`config.mk`:
```
export PLATFORM = asap7
export DESIGN_NAME = qpsk_tx_seq
export DESIGN_NICKNAME = d
export VERILOG_FILES = /design/src/rtl/qpsk_tx_pkg.sv /design/src/rtl/qpsk_tx_seq.sv
export SDC_FILE = /design/constraint.sdc
export NUM_CORES = 1
export LEC_CHECK = 0
export ABC_CLOCK_PERIOD_IN_PS = 1050
export BUFFER_PORTS_ARGS = -buffer_cell BUFx4_ASAP7_75t_R
export CAP_MARGIN = 5
export CORE_MARGIN = 1
export CORE_UTILIZATION = 47
export CORNER = TC
export DETAILED_ROUTE_END_ITERATION = 10
export PLACE_DENSITY = 0.68
export SYNTH_ARGS = -nofsm -noshare
export SYNTH_HDL_FRONTEND = slang
export SYNTH_SLANG_ARGS = --single-unit
```
`constraint.sdc`:
```
# times in ps, capacitances in fF
create_clock -name CLK -period 1050 [get_ports CLK]
set_input_delay 105 -clock CLK [delete_from_list [all_inputs] [get_ports CLK]]
set_output_delay 105 -clock CLK [all_outputs]
set_load 0.5 [all_outputs]
```
`src/rtl/qpsk_tx_pkg.sv`:
```
// Shared definitions for the QPSK transmit frame sequencer: one-hot state
// encoding, default frame constants and the header word builder.
package qpsk_tx_pkg;

  typedef enum logic [5:0] {
    ST_IDLE = 6'b000001,
    ST_PRE  = 6'b000010,
    ST_SYNC = 6'b000100,
    ST_HDR  = 6'b001000,
    ST_PAY  = 6'b010000,
    ST_END  = 6'b100000
  } state_t;

  localparam logic [31:0] PRE_PATTERN_DEF = 32'hCCCCCCCC;
  localparam logic [31:0] SYNC_WORD_DEF   = 32'h1ACFFC1D;
  localparam logic [15:0] HDR_TAG_DEF     = 16'hA55A;

  function automatic logic [31:0] hdr_word(input logic [15:0] tag, input logic [7:0] len);
    return {tag, 8'h00, len};
  endfunction

endpackage

```
`src/rtl/qpsk_tx_seq.sv`:
```
// Frame sequencer feeding a QPSK slicer: preamble, sync word, header, then
// len payload words pulled from a valid/ack source, one word per slicer ack.
module qpsk_tx_seq
  import qpsk_tx_pkg::*;
#(
  parameter int unsigned PRE_WORDS   = 2,
  parameter logic [31:0] PRE_PATTERN = PRE_PATTERN_DEF,
  parameter logic [31:0] SYNC_WORD   = SYNC_WORD_DEF,
  parameter logic [15:0] HDR_TAG     = HDR_TAG_DEF
) (
  input  logic        CLK,
  input  logic        RST,
  input  logic        start,
  input  logic [7:0]  len,
  input  logic        abort,
  output logic        busy,
  output logic        done,
  output logic        underrun,
  input  logic        pay_valid,
  input  logic [31:0] pay_data,
  output logic        pay_ack,
  output logic        slc_valid,
  output logic [31:0] slc_data,
  input  logic        slc_ack
);

  localparam logic [7:0] LP_PRE_LAST = 8'(PRE_WORDS - 1);

  state_t      r_state;
  state_t      w_state_nxt;
  logic [7:0]  r_len;
  logic [7:0]  w_len_nxt;
  logic [7:0]  r_cnt;
  logic [7:0]  w_cnt_nxt;
  logic [7:0]  w_cnt_inc;
  logic [31:0] r_data;
  logic [31:0] w_data_nxt;
  logic        r_vld;
  logic        w_vld_nxt;
  logic        r_done;
  logic        w_done_nxt;
  logic        r_pay_ack;
  logic        w_load;
  logic        r_underrun;
  logic        w_underrun_nxt;
  logic        w_adv;
  logic        w_take;

  assign w_adv     = r_vld & slc_ack;
  assign w_cnt_inc = r_cnt + 8'd1;

  always_ff @(posedge CLK or negedge RST) begin
    if (!RST) begin
      r_state    <= ST_IDLE;
      r_len      <= '0;
      r_cnt      <= '0;
      r_data     <= '0;
      r_vld      <= 1'b0;
      r_done     <= 1'b0;
      r_pay_ack  <= 1'b0;
      r_underrun <= 1'b0;
    end else begin
      r_state    <= w_state_nxt;
      r_len      <= w_len_nxt;
      r_cnt      <= w_cnt_nxt;
      r_data     <= w_data_nxt;
      r_vld      <= w_vld_nxt;
      r_done     <= w_done_nxt;
      r_pay_ack  <= w_load;
      r_underrun <= w_underrun_nxt;
    end
  end

  always_comb begin
    w_state_nxt    = r_state;
    w_len_nxt      = r_len;
    w_cnt_nxt      = r_cnt;
    w_data_nxt     = r_data;
    w_vld_nxt      = r_vld;
    w_done_nxt     = 1'b0;
    w_underrun_nxt = r_underrun;
    w_take         = 1'b0;
    w_load         = 1'b0;

    if (abort && (r_state != ST_IDLE)) begin
      w_state_nxt = ST_IDLE;
      w_vld_nxt   = 1'b0;
    end else begin
      unique case (r_state)
        ST_IDLE: begin
          if (start && !abort) begin
            w_state_nxt    = ST_PRE;
            w_len_nxt      = len;
            w_data_nxt     = PRE_PATTERN;
            w_vld_nxt      = 1'b1;
            w_underrun_nxt = 1'b0;
            w_cnt_nxt      = '0;
          end
        end
        ST_PRE: begin
          if (w_adv) begin
            if (r_cnt == LP_PRE_LAST) begin
              w_state_nxt = ST_SYNC;
              w_cnt_nxt   = '0;
              w_data_nxt  = SYNC_WORD;
            end else begin
              w_cnt_nxt   = w_cnt_inc;
            end
          end
        end
        ST_SYNC: begin
          if (w_adv) begin
            w_state_nxt = ST_HDR;
            w_data_nxt  = hdr_word(HDR_TAG, r_len);
          end
        end
        // The header ack already fetches payload word 1 so the slicer never idles.
        ST_HDR: begin
          if (w_adv) begin
            if (r_len == 8'd0) begin
              w_state_nxt = ST_END;
              w_vld_nxt   = 1'b0;
              w_done_nxt  = 1'b1;
            end else begin
              w_state_nxt = ST_PAY;
              w_take      = 1'b1;
            end
          end
        end
        ST_PAY: begin
          if (w_adv) begin
            w_cnt_nxt = w_cnt_inc;
            if (w_cnt_inc == r_len) begin
              w_state_nxt = ST_END;
              w_vld_nxt   = 1'b0;
              w_done_nxt  = 1'b1;
            end else begin
              w_take      = 1'b1;
            end
          end else if (!r_vld) begin
            w_take = 1'b1;
          end
        end
        ST_END: begin
          w_state_nxt = ST_IDLE;
        end
        default: begin
          w_state_nxt = ST_IDLE;
          w_vld_nxt   = 1'b0;
        end
      endcase
    end

    if (w_take) begin
      if (pay_valid) begin
        w_data_nxt = pay_data;
        w_vld_nxt  = 1'b1;
        w_load     = 1'b1;
      end else begin
        w_vld_nxt      = 1'b0;
        w_underrun_nxt = 1'b1;
      end
    end
  end

  assign busy      = (r_state != ST_IDLE);
  assign done      = r_done;
  assign underrun  = r_underrun;
  assign pay_ack   = r_pay_ack;
  assign slc_valid = r_vld;
  assign slc_data  = r_data;

endmodule
```
==> results.toml, run 1 <==
[status]
run_status = "finished, final reports clean"

[cts]
post-cts-setup-buffers = 0
clockRootBuffer = "BUFx2"
cts_tree = "built"
post_cts_resized = 0
cts_hold_buffers = 0
cts_made_buffers = 9
clkSinkCount = 58
cts_buffer_depth = 2
clock_pin_slew_on_the_worst_setup_and_hold_paths_ps = 31
clkLatencyLatePin_ps = 61
cts_htree_levels = 3

[final_layout]
post-route-util_pct = 59.43
drive_above_1_share_pct = 34.95
mostFrequentLayoutCells = "BUFx4, INVx1, DFFASRHQNx1, TIEHIx1, NAND2x1"
n_antenna_cell = 0
layout.cells.most_common = "BUFx4"
synthToLayoutAreaGrowth_pct = 23.96
num-nets-final = 577

[timing]
post-route-worst-setup-slack_ps = 545.9
number_of_hold_slack_violations_in_the_final_timing_report = 0
period_share_pct = 48.01
fin_skew_ps = 4.828
maxSlewViolCount = 0
worst_pin_slew_ps = 265.6
clock.fmax_mhz = 1984
final_critical_period_ps = 504.1
timing.max_slew.rel_slack_pct = 17.01
final.setup.tns_ps = 0
grt_setup_unrepaired = "no"
setup_viol = 0

[synth]
yosys.area.top_type = "DFFASRHQNx1"
post_synth.cell_area_avg_um2 = 0.1336
synth_warnings = 1
yosys.area.top_type_share_pct = 41.15
ys_async_sr_fraction_pct = 100.0
ys_top_cells_by_area = "DFFASRHQNx1, INVx1, NAND2x1, AO21x1, AOI21x1"
dominant_register_cell_in_the_synthesized_netlist = "DFFASRHQNx1"
synth_sequential_area_ratio_pct = 41.15
synth.lib_cells_used.distinct = 38
ys_ff_latch = 58
post_synth_inst_count = 400
synth_area_um2 = 53.44

[worst_hold_path]
timing.hold.worst.class = "input port to flop"

[critical_path]
critical_path.most_common_cell = "NAND2x1"
worstPathArrival_ps = 547
timing.critical_path.to_type = "flop"
startpoint_type = "flop"
criticalPathCategory = "flop to flop"
cp_max_fo = 30
worst_path_largest_cell_delay_ps = 132
critical_path.slowest_cell = "AND3x1"
crit_chain = "OR5x1, NAND2x1, AO221x1, NAND2x1, AOI21x1, AND3x1, OA33x2"
timing.critical_path.required_ps = 1093

[detailed_routing]
detail_route.drc_violations = 0
route.antenna.remaining_nets = 0
route.detailed.vias_per_inst = 6.741
first_pass_iteration_count_of_the_detailed_router = 3
routed_wirelength_um = 1181
drt_iter0_drc = 81
wl_per_cell_um = 1.927
route.vias.total = 4132

[floorplan]
die_ht_um = 12.66
die_width_um = 12.66
start_util_pct = 47.95
die_area_um2 = 160.3
fp.coreArea_um2 = 111.5
placementRows = 39
io-pin-count = 83

[grt]
grt_start_max_net_pins = 59
first_global_vias = 3815
total_congestion_overflow_after_global_routing = 0
globalRouteTotalUtil_pct = 9.175
grt_pass1_wl_um = 1916

[power_and_ir_drop]
power.density_cell_area_nw_per_um2 = 4843
max-vdd-ir-drop_uv = 1522
leakagePower_nw = 54.53

[job]
max_cap_viol_count = 0

[placed_design]
detailedPlace.worstSlack_ps = 547.0
placement.io_buffers = 82
placed_wire_length_estimate_um = 882.4
place_congestion = 0.5608
-- synthesized netlist by cell type, types with 6 or more instances --
library cell and number:
AND2x2 13, AND3x1 17, AND4x1 7, AO21x1 28, AO21x2 8, AOI21x1 21
BUFx2 9, DFFASRHQNx1 58, INVx1 71, NAND2x1 30, NOR2x1 15, OA211x2 19
OA21x2 24, OAI21x1 11, OR2x2 7, OR3x1 6, OR4x1 7, XOR2x2 6
-- power by group --
part           switching (W)  internal, W
combinational      0.0000736    0.0000925
sequential         0.0000246    0.0000850
clock              0.0000232    0.0000219
total               0.000121     0.000199
-- critical path, delay by kind of cell (launching register included) --
family / cells / cell delay [ps]
flip-flops: 1 / 100
AND/OR/NAND/NOR: 4 / 260
AO/OA/AOI/OAI: 3 / 120
-- worst paths after layout --
path | from | endpoint | slack (ps) | cells past startpoint
max in group asynchronous | RST | r_state[0]$_DFFE_PN1P_ | 918 | 1
hold reg to reg | underrun$_DFF_PN0_ | underrun$_DFF_PN0_ | 69 | 2
setup reg to reg | r_cnt[0]$_DFFE_PN0P_ | slc_data[1]$_DFF_PN0_ | 546 | 7
min in group asynchronous | RST | slc_data[12]$_DFF_PN0_ | 64 | 1
hold / removal | pay_data[14] | slc_data[14]$_DFF_PN0_ | 63 | 3
setup / recovery | r_cnt[0]$_DFFE_PN0P_ | slc_data[1]$_DFF_PN0_ | 546 | 7
-- cells by family (layout without fill, tap and decap cells) --
group           count (synthesis)  after routing  synth area share, %
compound gates                130            130                27.42
xor+xnor                       10             10                3.029
buf+inv                        91            169                9.277
flops                          58             58                41.15
other cells                     1             58              0.08186
simple gates                  110            110                19.05
-- per-stage QoR --
stage	instances	hold WS, ps	area [um^2]	power (W)
after floorplan	457	67.18	55.93	0.0002369
after global placement	598	69.42	64.78	0.0002756
after detailed placement	598	70.11	64.78	0.0002776
after CTS	613	61.44	66.24	0.0003218
after global routing	613	57.20	66.24	0.0003341
final	613	63.34	66.24	0.0003208
-- metal layers --
| layer | track usage (%) | vias to the layer above | wire, um | share of wire (%) |
|---|---|---|---|---|
| M3 | 17.76 | 256 | 564 | 48 |
| M7 | 0 | - | 0 | 0 |
| M1 | - | 1559 | - | - |
| M6 | 0 | 0 | 0 | 0 |
| M2 | 22.18 | 2270 | 480 | 41 |
| M4 | 2.454 | 47 | 95 | 8.0 |
| M5 | 2.712 | 0 | 41 | 3.5 |
-- state kept, by name, indices dropped and copies added, names as in the netlist --
register   count
pay_ack        1
slc_data      32
r_len          8
slc_valid      1
r_state        6
r_cnt          8
done           1
underrun       1
-- cell type report --
| cell class | instances | area, um^2 |
|---|---|---|
| tie cells | 58 | 2.537 |
| well taps | 78 | 2.274 |
| repair buffers | 82 | 8.369 |
| clock buffers | 14 | 1.385 |
| clock inverters | 1 | 0.07290 |
| multi-input cells | 250 | 26.45 |
| flip-flops and latches | 58 | 21.99 |
| fillers | 614 | 45.21 |
| inverters | 72 | 3.164 |
No activity file was read; power rests on OpenSTA's default activity.
==> inputs of run 2 (changes only) <==
--- a/config.mk
+++ b/config.mk
@@ -5,14 +5,14 @@
 export SDC_FILE = /design/constraint.sdc
 export NUM_CORES = 1
 export LEC_CHECK = 0
-export ABC_CLOCK_PERIOD_IN_PS = 1050
+export ABC_CLOCK_PERIOD_IN_PS = 460
 export BUFFER_PORTS_ARGS = -buffer_cell BUFx4_ASAP7_75t_R
 export CAP_MARGIN = 5
 export CORE_MARGIN = 1
 export CORE_UTILIZATION = 47
 export CORNER = TC
 export DETAILED_ROUTE_END_ITERATION = 10
-export PLACE_DENSITY = 0.68
+export PLACE_DENSITY = 0.71
 export SYNTH_ARGS = -nofsm -noshare
 export SYNTH_HDL_FRONTEND = slang
 export SYNTH_SLANG_ARGS = --single-unit
==> constraint.sdc (replaced) <==
# times in ps, capacitances in fF
create_clock -name CLK -period 460 [get_ports CLK]
set_input_delay 46 -clock CLK [delete_from_list [all_inputs] [get_ports CLK]]
set_output_delay 46 -clock CLK [all_outputs]
set_load 0.5 [all_outputs]
==> run 2 against run 1 <==
  * Critical path depth stayed put
  * Clock power is 130% higher
  * Utilization is 1.3 points higher
  * Sequential share of layout area is 0.71 points lower
  * Largest cell class unchanged
  * Combinational power is 130% higher
  * Non-clock buffer count is 18 higher
  * Global-route usage is 0.11 points higher
  * Maximum frequency is 14% higher
==> results.toml, run 2 (synthesized netlist as in run 1, its figures left out) <==
[floorplan]
io-pin-count = 83
die_width_um = 12.66
placementRows = 39
die_ht_um = 12.66
die_area_um2 = 160.3
fp.coreArea_um2 = 111.5
start_util_pct = 47.95

[power_and_ir_drop]
leakagePower_nw = 56.69
max-vdd-ir-drop_uv = 4238
power.density_cell_area_nw_per_um2 = 10880

[status]
run_status = "finished, final reports clean"

[grt]
globalRouteTotalUtil_pct = 9.288
grt_pass1_wl_um = 1931
total_congestion_overflow_after_global_routing = 0
grt_start_max_net_pins = 59
first_global_vias = 3780

[job]
max_cap_viol_count = 0

[timing]
hold-worst-slack_ps = 4.255
period_share_pct = 96.35
number_of_hold_slack_violations_in_the_final_timing_report = 0
post-route-worst-setup-slack_ps = 16.80
worst_pin_slew_ps = 152.0
maxSlewViolCount = 0
fin_skew_ps = 6.920
clock.fmax_mhz = 2256
final.setup.tns_ps = 0
final_critical_period_ps = 443.2
grt_setup_unrepaired = "no"
setup_viol = 0
timing.max_slew.rel_slack_pct = 52.51

[placed_design]
total_cell_area_at_the_placement_stage_um2 = 65.36
place_congestion = 0.5897
placed_wire_length_estimate_um = 917.3
placement.io_buffers = 82
detailedPlace.worstSlack_ps = 32.53

[final_layout]
n_antenna_cell = 0
drive_above_1_share_pct = 37.18
regArea_um2 = 21.99
num-nets-final = 595
layout.cells.most_common = "BUFx4"
filler_cell_count = 626
synthToLayoutAreaGrowth_pct = 26.68
largest_reg_flops = 32
mostFrequentLayoutCells = "BUFx4, INVx1, DFFASRHQNx1, TIEHIx1, NAND2x1"
total_area_of_multi_input_combinational_cells_um2 = 26.45
post-route-util_pct = 60.74
stdcell_area_um2 = 67.69

[detailed_routing]
route.detailed.vias_per_inst = 6.828
drt_iter0_drc = 119
detail_route.drc_violations = 0
first_pass_iteration_count_of_the_detailed_router = 4
routed_wirelength_um = 1211
route.vias.total = 4315
wl_per_cell_um = 1.916
route.antenna.remaining_nets = 0

[cts]
cts_htree_levels = 3
cts_made_buffers = 9
post-cts-setup-buffers = 0
clock_pin_slew_on_the_worst_setup_and_hold_paths_ps = 32
clockRootBuffer = "BUFx2"
clkSinkCount = 58
cts_tree = "built"
clkLatencyLatePin_ps = 64
cts_buffer_depth = 2
post_cts_resized = 0

[worst_hold_path]
timing.hold.worst.class = "input port to flop"
worst_hold_startpoint = "pay_data[23]"
whs_path_depth = 3
hold-path-endpoint = "slc_data[23]$_DFF_PN0_"

[critical_path]
worstPathArrival_ps = 489
timing.critical_path.required_ps = 505
criticalPathCategory = "flop to flop"
startpoint_type = "flop"
worst-r2r-setup-slack_ps = 17
cp_max_fo = 34
rr_endpoint = "slc_data[30]$_DFF_PN0_"
timing.critical_path.to_type = "flop"
crit-reg2reg-launch = "r_cnt[4]$_DFFE_PN0P_"
depth_of_the_worst_register_to_register_path = 7
[run 2: through the flow]
| stage | power [W] | cells |
|---|---|---|
| final | 0.0007368 | 632 |
| after floorplan | 0.0005406 | 457 |
| after global placement | 0.0006319 | 604 |
| after CTS | 0.0007365 | 620 |
| after global routing | 0.0007638 | 632 |
| after detailed placement | 0.0006371 | 604 |
[run 2: worst max-delay path by stage]
stage,to,depth (start not counted),from
floorplan,slc_data[28]$_DFF_PN0_,9,r_cnt[2]$_DFFE_PN0P_
global placement,slc_data[30]$_DFF_PN0_,7,r_cnt[4]$_DFFE_PN0P_
detailed placement,slc_data[30]$_DFF_PN0_,7,r_cnt[4]$_DFFE_PN0P_
CTS,slc_data[30]$_DFF_PN0_,7,r_cnt[4]$_DFFE_PN0P_
global route,slc_data[30]$_DFF_PN0_,7,r_cnt[4]$_DFFE_PN0P_
finish,slc_data[30]$_DFF_PN0_,7,r_cnt[4]$_DFFE_PN0P_
[run 2: repair_timing]
action | in CTS | in global routing
hold endpoints to repair | 0 | 13
setup endpoints to repair | 0 | 0
hold buffers | 0 | 12
[run 2: area by class of cell]
class / instances / area share (%)
clock buffers: 13 / 1.788
clock inverters: 3 / 0.3661
inverters: 72 / 4.674
multi-input cells: 250 / 39.07
flip-flops and latches: 58 / 32.48
well taps: 78 / 3.360
tie cells: 58 / 3.748
repair buffers: 100 / 14.52
[run 2: per-layer routing]
metal	GRT usage, %	vias to the layer above	part of all wire [%]	routed length, um
M7	0	-	0	0
M6	0	0	0	0
M5	2.611	0	3.2	39
M4	2.356	50	9.2	111
M3	17.97	298	48	584
M2	22.72	2373	39	476
M1	-	1594	-	-
[run 2: power breakdown]
group | leakage [nW] | total [W] | internal [W] | switching, W
Sequential | 9.65 | 0.000246 | 0.000194 | 0.0000525
Clock | 1.65 | 0.000102 | 0.0000447 | 0.0000572
Combinational | 45.4 | 0.000388 | 0.000214 | 0.000174
Total | 56.7 | 0.000737 | 0.000453 | 0.000284
[run 2: worst max-delay path: stages (launching register included)]
cell	delay, ps
DFFASRHQNx1	82
OR5x1	86
OA21x2	39
OR4x1	41
NOR3x1	25
AO211x2	71
AND4x1	48
AO21x1	17
==> inputs of run 3 (changes only) <==
--- a/config.mk
+++ b/config.mk
@@ -5,7 +5,7 @@
 export SDC_FILE = /design/constraint.sdc
 export NUM_CORES = 1
 export LEC_CHECK = 0
-export ABC_CLOCK_PERIOD_IN_PS = 460
+export ABC_CLOCK_PERIOD_IN_PS = 400
 export BUFFER_PORTS_ARGS = -buffer_cell BUFx4_ASAP7_75t_R
 export CAP_MARGIN = 5
 export CORE_MARGIN = 1
==> constraint.sdc (replaced) <==
# times in ps, capacitances in fF
create_clock -name CLK -period 400 [get_ports CLK]
set_input_delay 40 -clock CLK [delete_from_list [all_inputs] [get_ports CLK]]
set_output_delay 40 -clock CLK [all_outputs]
set_load 0.5 [all_outputs]
==> run 3 against run 2 <==
  * Clock power is 16% higher
  * Count of clock-buffer cells in the layout grew 1
  * Register-to-register slack got worse by 7 ps
  * Design area up 4.0%
  * Maximum frequency rose by 14%
  * Setup slack got worse by 6.7 ps
  * Combinational power grew 20%
  * Sequential share of layout area down 1.2 points
==> results.toml, run 3 (synthesized netlist as in run 1, its figures left out) <==
[cts]
clkSinkCount = 58
cts_htree_levels = 3
cts_made_buffers = 9
cts_tree = "built"
clkLatencyLatePin_ps = 62
cts_buffer_depth = 2
clock_pin_slew_on_the_worst_setup_and_hold_paths_ps = 31
clockRootBuffer = "BUFx2"

[final_layout]
n_antenna_cell = 0
mostFrequentLayoutCells = "BUFx4, INVx1, DFFASRHQNx1, TIEHIx1, BUFx2"
num-nets-final = 628
drive_above_1_share_pct = 40.78
synthToLayoutAreaGrowth_pct = 31.70
filler_cell_count = 613
post-route-util_pct = 63.15
largest_reg_flops = 32
layout.cells.most_common = "BUFx4"

[detailed_routing]
route.vias.total = 4318
wl_per_cell_um = 1.818
drt_iter0_drc = 120
detail_route.drc_violations = 0
route.detailed.vias_per_inst = 6.503
first_pass_iteration_count_of_the_detailed_router = 4
route.antenna.remaining_nets = 0
routed_wirelength_um = 1207

[grt]
first_global_vias = 3866
grt_pass1_wl_um = 1896
total_congestion_overflow_after_global_routing = 0
grt_start_max_net_pins = 59
globalRouteTotalUtil_pct = 9.168

[timing]
timing.max_slew.rel_slack_pct = 53.39
maxSlewViolCount = 0
setup_viol = 0
period_share_pct = 97.46
grt_setup_unrepaired = "no"
final_critical_period_ps = 389.9
fin_skew_ps = 5.336
clock.fmax_mhz = 2565
final.setup.tns_ps = 0
number_of_hold_slack_violations_in_the_final_timing_report = 0
worst_pin_slew_ps = 149.2

[critical_path]
cp_max_fo = 34
criticalPathCategory = "flop to flop"
depth_of_the_worst_register_to_register_path = 8
timing.critical_path.to_type = "flop"
timing.critical_path.required_ps = 444
startpoint_type = "flop"
worstPathArrival_ps = 434

[floorplan]
die_area_um2 = 160.3
start_util_pct = 47.95
fp.coreArea_um2 = 111.5
io-pin-count = 83
placementRows = 39
die_ht_um = 12.66
die_width_um = 12.66

[worst_hold_path]
whs_path_depth = 3
timing.hold.worst.class = "input port to flop"

[power_and_ir_drop]
max-vdd-ir-drop_uv = 4293
leakagePower_nw = 60.44
fin_total_pwr_w = 0.0008630
power.density_cell_area_nw_per_um2 = 12260

[placed_design]
placement.io_buffers = 82
place_congestion = 0.5863
placed_wire_length_estimate_um = 910.7

[job]
max_cap_viol_count = 0

[status]
run_status = "finished, final reports clean"
[run 3: repair_timing]
item,in CTS,in global routing
gates resized for setup,1,3
hold buffers,16,19
hold endpoints to repair,16,28
pin swaps,0,2
setup endpoints to repair,9,12
setup buffers,0,2
[run 3: final timing paths]
kind | from | to | slack [ps]
worst max register to register | r_cnt[1]$_DFFE_PN0P_ | slc_data[30]$_DFF_PN0_ | 10
worst min-delay path | abort | r_cnt[0]$_DFFE_PN0P_ | 8
max in group asynchronous | RST | r_state[0]$_DFFE_PN1P_ | 314
worst max-delay path | r_cnt[1]$_DFFE_PN0P_ | slc_data[30]$_DFF_PN0_ | 10
worst min register to register | underrun$_DFF_PN0_ | underrun$_DFF_PN0_ | 68
min in group asynchronous | RST | slc_data[16]$_DFF_PN0_ | 14
[run 3: through the flow]
stage                     cells  cell area (um^2)  hold slack [ps]  setup WS (ps)
after global routing        664             70.38           0.3932          2.724
final                       664             70.38            7.700          10.15
after CTS                   643             68.70           0.3056          2.447
after global placement      612             66.06            67.23          7.202
after floorplan             457             55.93            13.33          33.55
after detailed placement    612             66.06            69.22         0.8842
[run 3: area by class of cell]
class	instances	area (um^2)	area share (%)
clock buffer	14	1.385	1.968
multi-input combinational	250	26.46	37.60
clock inverter	1	0.07290	0.1036
tap	78	2.274	3.232
timing repair buffer	133	12.50	17.75
sequential	58	21.99	31.24
tie	58	2.537	3.605
inverter	72	3.164	4.496
[run 3: critical path, cell delays in order (launching register included)]
cell         delay (ps)
DFFASRHQNx1          74
OR5x2                73
OA21x2               34
OR4x1                41
NOR3x1               25
AO211x2              32
BUFx10               26
AND4x1               36
AO21x1               17
[run 3: layer usage]
layer / up-vias / routed length [um] / track usage (%)
M4: 51 / 111 / 2.773
M7: - / 0 / 0
M2: 2365 / 478 / 22.13
M3: 242 / 569 / 17.41
M6: 0 / 0 / 0
M5: 0 / 48 / 2.890
M1: 1660 / - / -
[run 3: power by group]
| part | switching (W) | internal, W | total, W |
|---|---|---|---|
| clock network | 0.0000611 | 0.0000574 | 0.000118 |
| registers | 0.0000558 | 0.000223 | 0.000279 |
| logic | 0.000208 | 0.000258 | 0.000466 |
